<file path="config.mk">
export PLATFORM = ihp-sg13g2
export DESIGN_NAME = register
export DESIGN_NICKNAME = d
export VERILOG_FILES = /design/src/rtl/register.sv
export SDC_FILE = /design/constraint.sdc
export NUM_CORES = 1
export LEC_CHECK = 0
export BUFFER_PORTS_ARGS = -buffer_cell sg13g2_buf_4
export CORE_AREA = 25 25 116 119
export DETAILED_ROUTE_END_ITERATION = 6
export DIE_AREA = 0 0 141 144
export GPL_ROUTABILITY_DRIVEN = 1
export PLACE_DENSITY = 0.7
export SLEW_MARGIN = 20
export SYNTH_ARGS = -nofsm -noshare
export SYNTH_HDL_FRONTEND = slang
export SYNTH_SLANG_ARGS = --single-unit
</file>
<file path="constraint.sdc">
create_clock -name clk -period 0.8 [get_ports clk]
set_clock_uncertainty 0.05 [all_clocks]
set_input_delay 0.12 -clock clk [delete_from_list [all_inputs] [get_ports clk]]
set_output_delay 0.12 -clock clk [all_outputs]
set_load 0.01 [all_outputs]
</file>
<file path="src/rtl/register.sv">
// Storage register with synchronous clear and write enable.
// Output is taken straight from the state flops.
module register #(
  parameter int unsigned WIDTH = 32,
  parameter logic [WIDTH-1:0] RESET_VALUE = '0
) (
  input  logic             clk,
  input  logic             clear,
  input  logic             write_enable,
  input  logic [WIDTH-1:0] input_val,
  output logic [WIDTH-1:0] output_val
);

  // Initialiser gives a defined power-up value in simulation.
  logic [WIDTH-1:0] state = RESET_VALUE;

  always_ff @(posedge clk) begin
    if (clear) begin
      state <= RESET_VALUE;
    end else if (write_enable) begin
      state <= input_val;
    end
  end

  assign output_val = state;

endmodule

</file>
# Yosys cells after proc, flatten, opt, wreduce, memory -nomap -nowiden

Index checks and enable logic that the tools add are counted.

Flip-flop bits (word level): 32
Bits of input ports: 35
Output and inout port bits: 32
Logic and storage cells: 1

# Longest topological paths before layout

Gate-level depths: netlist of run 1.

Depth after elaboration: 0
Mapped depth: 4
Mapped depth without buffers: 2

# Worst setup path after synthesis of run 1

Ideal clock, no wire load.

Kind: input port to flip-flop
From: input write_enable
To: register state[22], in the netlist output_val[22]
Library setup time: 124 ps
Arrival: 411 ps
Required time: 626 ps
Slack: 215 ps
Cell stages on the path: 4
Buffers on the path: 2
Path through: buf_16 -> buf_16 -> nand2b_1 -> a21oi_2

RTL lines:

| item                   | line | RTL |
|---|---|---|
| start: declaration     | 9    | `input logic write_enable,` |
| end signal: assignment | 21   | `state <= input_val;` |
| end: declaration       | 15   | `logic [WIDTH-1:0] state = RESET_VALUE;` |

# Worst setup path in the final report of run 1

From: input clear
To: register state[30], in the netlist output_val[30]

RTL lines:

| item               | line | RTL |
|---|---|---|
| start: declaration | 8    | `input logic clear,` |

No word-level cell between the ends.

==> impl_metrics.toml, run 1 <==
[run_status]
status = "finished, final reports clean"

[synth]
synth-simple-area-share_pct = 18.4
yosysUniqueCellTypes = 10
ys_seq_area_share_pct = 55.3
muxShareOfSynthArea_pct = 0
synth_comb_area_leader = "simple AND/OR/NAND/NOR gates"
avgSynthCellArea_um2 = 20.2
synth_cells = 140
ys_ff_latch = 32
synth_compound_area_share_pct = 15.6
synth_xor_area_share_pct = 0
ys_warn_count = 1
syn_area_mm2 = 0.00283

[hold_path]
hold_depth = 3
hold_class = "input pin to flip-flop"

[placement]
hpwlAfterDp_um = 4960
io_buffers = 66
gp_congestion = 0.519
place_area_mm2 = 0.00395

[detailed_routing]
drtIter0Drc = 53
wl_metal3_um = 2650
routed-via-count = 1153
wl_per_cell_um = 23.7
wl_metal2_um = 3190
drtAntennaViolNets = 0
viasPerCell = 4.59
drt_wl_total_um = 5940
firstDrtPassIters = 4
remaining_drc_errors = 0
dr_wl_metal4_um = 101
routed.top_layer = "Metal4"

[sta]
hold_viol = 0
slew_violations = 0
fin_crit_ns = 0.764
rsz0062_at_grt = "no"
fin_setup_tns_ns = 0
fin_crit_sh_pct = 95.5
slew_headroom_pct = 94.9
fanout_violations = 0
tightest_slew_ns = 0.127
finalSetupViolations = 0
max_freq_mhz = 1310

[critical_path]
crit_family = "buffers and inverters"
slowest_stage = "dlygate4sd3_1"
cp-end-kind = "flip-flop"
cp_num_cells = 4
slowest_delay_ns = 0.36
crit_required_ns = 0.84
crit_fanout = 8
crit_chain = "dlygate4sd3_1 -> buf_4 -> buf_2 -> a21oi_2"
critical_path_class = "input pin to flip-flop"
reg2reg_depth = 2
critPathLaunchType = "input pin"
cp_num_buf_inv = 3
critical_path_arrival_ns = 0.81
r2r_slack_ns = 0.28

[cts]
htree_levels = 3
root_buffer = "buf_4"
numCtsBuffers = 9
cts_resized = 0
cts_tree = "built"
clk_pin_slew_ns = 0.04
clock-sinks = 32
clock_path_buffers = 2
clk_latency_ns = 0.22

[floorplanning]
coreArea_mm2 = 0.00819
die_w_um = 141
die_area_mm2 = 0.0203
taps = 0
rows = 24
fp.dieH_um = 144
ios = 67
initial_core_util_pct = 34.6

[power]
internal_power_mw = 2.92
swShare_pct = 15.9
p_leak_nw = 286
power_density_mw_per_mm2 = 848
p_sw_uw = 552
seq_power_share_pct = 65.8
comb_power_share_pct = 12.0
power.share.clock_pct = 22.2
peakVddDrop_mv = 5.50

[cells_and_area]
nNetsFinal = 288
nFillCells = 485
drive_above_1_share_pct = 45.0
finalInstanceArea_mm2 = 0.00410
largest_register_ffs = 32
syn_to_final_growth_pct = 44.6
n_antenna_cell = 0

[global_routing]
grt_first_pass_wirelength_um = 9190
antenna_found_initial = 0
grt_max_degree = 9
overflow = 0
grt_pass1_vias = 1351
track_usage_pct = 4.31

[job]
maxCapViolations = 0
worst min-delay path, cell delays in order:
cell	delay, ns
buf_4	0.06
nand2_1	0.03
a21oi_1	0.05
stage by stage:
stage / utilization [%] / hold WS (ns) / power (mW) / setup WS [ns] / instances
3_3_place_gp: 48.3 / 0.240 / 2.72 / 0.0878 / 241
2_1_floorplan: - / 0.172 / 2.52 / 0.215 / 171
6_report: 50.1 / 0.0189 / 3.47 / 0.0356 / 251
3_5_place_dp: 48.3 / 0.242 / 2.73 / 0.0749 / 241
5_1_grt: 50.1 / 0.0000962 / 3.64 / 0.0162 / 251
4_1_cts: 49.9 / 0.00423 / 3.52 / 0.0917 / 250
cell usage after synthesis:
cell type  number  area [um^2]
a21oi_1         4         36.3
a21oi_2        28          406
buf_16          4          181
buf_2           3         27.2
buf_4           1         14.5
buf_8           3         70.8
dfrbpq_1       32         1570
nand2_1        32          232
nand2b_1       32          290
tiehi           1         7.26
power groups by stage:
stage / logic (mW) / registers, mW / clock network [mW]
global placement: 0.415 / 2.31 / 0
global route: 0.458 / 2.29 / 0.888
floorplan: 0.203 / 2.32 / 0
CTS: 0.421 / 2.29 / 0.808
finish: 0.416 / 2.29 / 0.772
detailed placement: 0.419 / 2.31 / 0
layer usage:
layer | vias up | track usage (%)
Metal1 | 667 | -
Metal2 | 480 | 10.7
Metal4 | 0 | 0
Metal3 | 6 | 6.90
Metal5 | - | 0
timing repair:
item	CTS	global route
hold buffers	0	1
hold endpoints to repair	0	2
setup buffers	0	0
final cells by class:
class	instances	area, um^2	share of cell area, %
Tie cell	32	232	5.67
Clock buffer	9	131	3.19
Timing Repair Buffer	82	1200	29.3
Multi-Input combinational cell	96	965	23.6
Sequential cell	32	1570	38.2
kinds of logic (layout without fill, tap and decap cells):
kind of cell | Yosys count | count (layout)
AO/OA/AOI/OAI | 32 | 32
buffers and inverters | 11 | 91
flip-flops | 32 | 32
other | 1 | 32
AND/OR/NAND/NOR | 64 | 64
final timing paths:
path	startpoint	endpoint
worst max-delay path	clear	output_val[30]
worst min register to register	output_val[0]	output_val[0]
worst min-delay path	input_val[29]	output_val[29]
worst max register to register	output_val[31]	output_val[31]
placed cells by master (no fill, tap or decap):
cell type | netlist | layout
a21oi_1 | 4 | 4
buf_8 | 3 | 7
dlygate4sd3_1 | 0 | 1
dfrbpq_1 | 32 | 32
tiehi | 1 | 32
buf_1 | 0 | 5
nand2_1 | 32 | 32
nand2b_1 | 32 | 32
buf_4 | 1 | 75
a21oi_2 | 28 | 28
buf_2 | 3 | 3
Note: power is estimated with default switching activity, not from simulation.
==> inputs of run 2 (changes only) <==
--- a/config.mk
+++ b/config.mk
@@ -5,12 +5,13 @@
 export SDC_FILE = /design/constraint.sdc
 export NUM_CORES = 1
 export LEC_CHECK = 0
+export ABC_AREA = 1
 export BUFFER_PORTS_ARGS = -buffer_cell sg13g2_buf_4
-export CORE_AREA = 25 25 116 119
+export CORE_AREA = 18 18 120 123
 export DETAILED_ROUTE_END_ITERATION = 6
-export DIE_AREA = 0 0 141 144
+export DIE_AREA = 0 0 138 141
 export GPL_ROUTABILITY_DRIVEN = 1
-export PLACE_DENSITY = 0.7
+export PLACE_DENSITY = 0.67
 export SLEW_MARGIN = 20
 export SYNTH_ARGS = -nofsm -noshare
 export SYNTH_HDL_FRONTEND = slang
==> impl_metrics.toml, run 2 <==
[run_status]
status = "finished, final reports clean"

[cts]
clock_path_buffers = 2
htree_levels = 3
clk_pin_slew_ns = 0.04
cts_tree = "built"
clk_latency_ns = 0.22
numCtsBuffers = 9
root_buffer = "buf_4"
cts_resized = 0
clock-sinks = 32
cts_hold_buf = 0
cts_setup_buffers = 0

[synth]
yosysUniqueCellTypes = 11
ys_seq_area_share_pct = 44.6
ys_top_cells_by_area = "dfrbpq_1 (45%), nand2_1 (14%), nor2b_2 (11%), inv_1 (9.9%), nand2_2 (9.3%)"
syn_area_mm2 = 0.00351
synth_cells = 237
ys_top_cells_by_count = "nand2_1 (66), inv_1 (64), dfrbpq_1 (32), nand2_2 (30), nor2b_2 (30)"
synth.top_cell.area_share_pct = 44.6
ys_warn_count = 1
avgSynthCellArea_um2 = 14.8
ys_ff_latch = 32
synthFlopType = "dfrbpq_1"
post-synth-top-count-cell = "nand2_1"
yosys.area.top_type = "dfrbpq_1"

[sta]
finalSetupViolations = 0
fanout_violations = 0
rsz0062_at_grt = "no"
slew_headroom_pct = 95.2
tightest_slew_ns = 0.120
slew_violations = 0
max_freq_mhz = 1450
hold_viol = 0
fin_crit_sh_pct = 86.1
fin_setup_tns_ns = 0
fin_crit_ns = 0.689

[critical_path]
critical_path_arrival_ns = 0.52
critical_path_class = "flip-flop to output port"
slowest_delay_ns = 0.20
critPathLaunchType = "flip-flop"
crit_required_ns = 0.63
crit_chain = "buf_4"
slowest_stage = "dfrbpq_1"
crit_fanout = 2
cp_num_buf_inv = 1
cp-end-kind = "output port"
crit_family = "flip-flops"

[global_routing]
grt_first_pass_wirelength_um = 9600
track_usage_pct = 4.60
grt_pass1_vias = 1516
grt_max_degree = 9
antenna_found_initial = 0
overflow = 0

[detailed_routing]
firstDrtPassIters = 4
drtAntennaViolNets = 0
drtIter0Drc = 27
viasPerCell = 4.03
routed-via-count = 1412
drt_wl_total_um = 6060
remaining_drc_errors = 0
wl_per_cell_um = 17.3

[cells_and_area]
finalInstanceArea_mm2 = 0.00467
largest_register_ffs = 32
final_common_cell = "buf_4"
drive_above_1_share_pct = 41.4
syn_to_final_growth_pct = 32.9
nNetsFinal = 387
final_cell_mix = "buf_4 (76), nand2_1 (66), inv_1 (64)"
n_antenna_cell = 0

[floorplanning]
rows = 27
die_w_um = 138
ios = 67
fp.dieH_um = 141
taps = 0
initial_core_util_pct = 33.8
coreArea_mm2 = 0.0104
die_area_mm2 = 0.0195

[placement]
hpwlAfterDp_um = 5070
place_area_mm2 = 0.00454
gp_congestion = 0.501
io_buffers = 66

[power]
p_leak_nw = 383
peakVddDrop_mv = 8.01
power_density_mw_per_mm2 = 786

[hold_path]
hold_class = "input pin to flip-flop"

[job]
maxCapViolations = 0
-- run 2: stage by stage --
| step | setup WS (ns) | cells | hold slack [ns] | power, mW | util (%) |
|---|---|---|---|---|---|
| 4_1_cts | 0.0882 | 350 | 0.0573 | 3.73 | 45.0 |
| 3_5_place_dp | 0.0561 | 341 | 0.295 | 2.93 | 43.7 |
| 3_3_place_gp | 0.0681 | 341 | 0.287 | 2.92 | 43.7 |
| 6_report | 0.111 | 350 | 0.0715 | 3.67 | 45.0 |
| 5_1_grt | 0.0575 | 350 | 0.0529 | 3.85 | 45.0 |
| 2_1_floorplan | 0.230 | 268 | 0.191 | 2.71 | - |
-- run 2: worst paths after layout --
path / startpoint / to / slack (ns) / depth (start not counted)
worst min register to register: output_val[29] / output_val[29] / 0.30 / 3
worst max-delay path: output_val[14] / output_val[14] / 0.11 / 1
worst max register to register: output_val[0] / output_val[0] / 0.27 / 3
worst min-delay path: input_val[31] / output_val[31] / 0.07 / 5
-- run 2: area by class of cell --
type | count | area [um^2]
flip-flops and latches | 32 | 1570
multi-input cells | 128 | 1200
repair buffers | 83 | 1140
inverters | 66 | 390
clock buffers | 9 | 131
fillers | 665 | 5720
tie cells | 32 | 232
-- run 2: report_power, final --
part	internal [mW]	switching (mW)
combinational	0.350	0.237
clock	0.410	0.361
sequential	2.28	0.0350
total	3.04	0.633
-- run 2: routing by layer --
metal	share of wire (%)	global-route usage (%)	routed length, um
Metal4	0.16	0	10
Metal5	0	0	0
Metal2	59	12.6	3600
Metal3	40	6.62	2460
-- run 2: logic make-up after synthesis --
logic type,after synthesis,synth area share [%]
and+or+nand+nor,128,34.3
other,1,0.207
DFF,32,44.6
buffers and inverters,76,20.9
==> inputs of run 3 (changes only) <==
==> config.mk (replaced) <==
export PLATFORM = ihp-sg13g2
export DESIGN_NAME = register
export DESIGN_NICKNAME = d
export VERILOG_FILES = /design/src/rtl/register.sv
export SDC_FILE = /design/constraint.sdc
export NUM_CORES = 1
export LEC_CHECK = 0
export BUFFER_PORTS_ARGS = -buffer_cell sg13g2_buf_4
export CORE_AREA = 18 18 109 112
export DETAILED_ROUTE_END_ITERATION = 6
export DIE_AREA = 0 0 127 130
export GPL_ROUTABILITY_DRIVEN = 1
export PLACE_DENSITY = 0.7
export SLEW_MARGIN = 20
export SYNTH_ARGS = -nofsm -noshare
export SYNTH_HDL_FRONTEND = slang
export SYNTH_SLANG_ARGS = --single-unit
==> impl_metrics.toml, run 3 (same netlist as run 1, synthesis figures left out) <==
[placement]
place_area_mm2 = 0.00397
post-place-cells = 240
place_ws_ns = 0.0698
hpwlAfterDp_um = 4550
io_buffers = 66
gp_congestion = 0.497

[floorplanning]
die_w_um = 127
fp.dieH_um = 130
taps = 0
ios = 67
rows = 24
coreArea_mm2 = 0.00823
die_area_mm2 = 0.0165
initial_core_util_pct = 34.4

[power]
peakVddDrop_mv = 5.33
p_leak_nw = 288
power_density_mw_per_mm2 = 846
finalPower_mw = 3.48

[detailed_routing]
firstDrtPassIters = 4
drtAntennaViolNets = 0
drtIter0Drc = 36
wl_per_cell_um = 22.0
drt_wl_total_um = 5510
viasPerCell = 4.51
routed-via-count = 1128
remaining_drc_errors = 0

[critical_path]
r2r_slack_ns = 0.28
slowest_stage = "dfrbpq_1"
cp-end-kind = "output port"
critical_path_arrival_ns = 0.52
crit_family = "flip-flops"
critical_path_class = "flip-flop to output port"
cp_num_cells = 1
crit_chain = "buf_4"
crit_fanout = 2
crit_required_ns = 0.63
reg2reg_depth = 2
r2r_end = "output_val[10]"
slowest_delay_ns = 0.20
crit_path_start = "output_val[14]"
cp_num_buf_inv = 1
endpoint = "output_val[14]"
r2r-start = "output_val[10]"
critPathLaunchType = "flip-flop"

[cells_and_area]
final_common_cell = "buf_4"
finalInstanceArea_mm2 = 0.00412
n_antenna_cell = 0
final_cell_mix = "buf_4 (77), nand2_1 (32), nand2b_1 (32), dfrbpq_1 (32), tiehi (32)"
nFillCells = 491
utilization_pct = 50.1
fin_cells = 250
syn_to_final_growth_pct = 45.4
drive_above_1_share_pct = 46.0
largest_register_ffs = 32
nNetsFinal = 287

[sta]
hold_viol = 0
tightest_slew_ns = 0.0941
fanout_violations = 0
hold_slack_ns = 0.0193
fin_setup_tns_ns = 0
setup_ws_ns = 0.113
finalSetupViolations = 0
max_freq_mhz = 1450
slew_headroom_pct = 96.2
fin_crit_sh_pct = 85.9
rsz0062_at_grt = "no"
fin_crit_ns = 0.687
slew_violations = 0

[global_routing]
antenna_found_initial = 0
grt_first_pass_wirelength_um = 8500
overflow = 0
grt_max_degree = 9
grt_pass1_vias = 1236
track_usage_pct = 4.90

[cts]
cts_tree = "built"
htree_levels = 3
numCtsBuffers = 9
cts_resized = 0
clk_pin_slew_ns = 0.04
clock_path_buffers = 2
clk_latency_ns = 0.22
root_buffer = "buf_4"
clock-sinks = 32

[run_status]
status = "finished, final reports clean"

[job]
maxCapViolations = 0

[hold_path]
hold_class = "input pin to flip-flop"
==> run 3: final cells by class <==
class | count | area (um^2) | area share, %
sequential | 32 | 1570 | 38.0
clock buffer | 9 | 131 | 3.17
multi-input combinational | 96 | 965 | 23.4
tie | 32 | 232 | 5.64
timing repair buffer | 81 | 1220 | 29.7
==> run 3: worst min path at each step <==
stage | start | end | slack [ns] | depth (start not counted)
finish | clear | output_val[26] | 0.02 | 2
global route | clear | output_val[20] | 0.0001 | 2
CTS | input_val[29] | output_val[29] | 0.01 | 3
detailed placement | input_val[29] | output_val[29] | 0.25 | 3
global placement | output_val[0] | output_val[0] | 0.24 | 2
floorplan | input_val[29] | output_val[29] | 0.17 | 2
==> run 3: layer usage <==
layer   track usage, %  wire [um]  vias up
Metal5               0          0        -
Metal4               0         38        0
Metal3            7.38       2420        4
Metal2            12.8       3050      460
Metal1               -          -      664
==> run 3: power breakdown <==
group / switching, mW / internal, mW / total (mW)
sequential: 0.0292 / 2.26 / 2.29
clock: 0.366 / 0.410 / 0.776
combinational: 0.161 / 0.261 / 0.422
total: 0.556 / 2.93 / 3.48
==> run 3: what timing repair did <==
item                                   CTS  global route
hold buffers                             0             1
setup buffers                            0             0
endpoints found under the hold margin    0             1
setup endpoints to repair                0             0
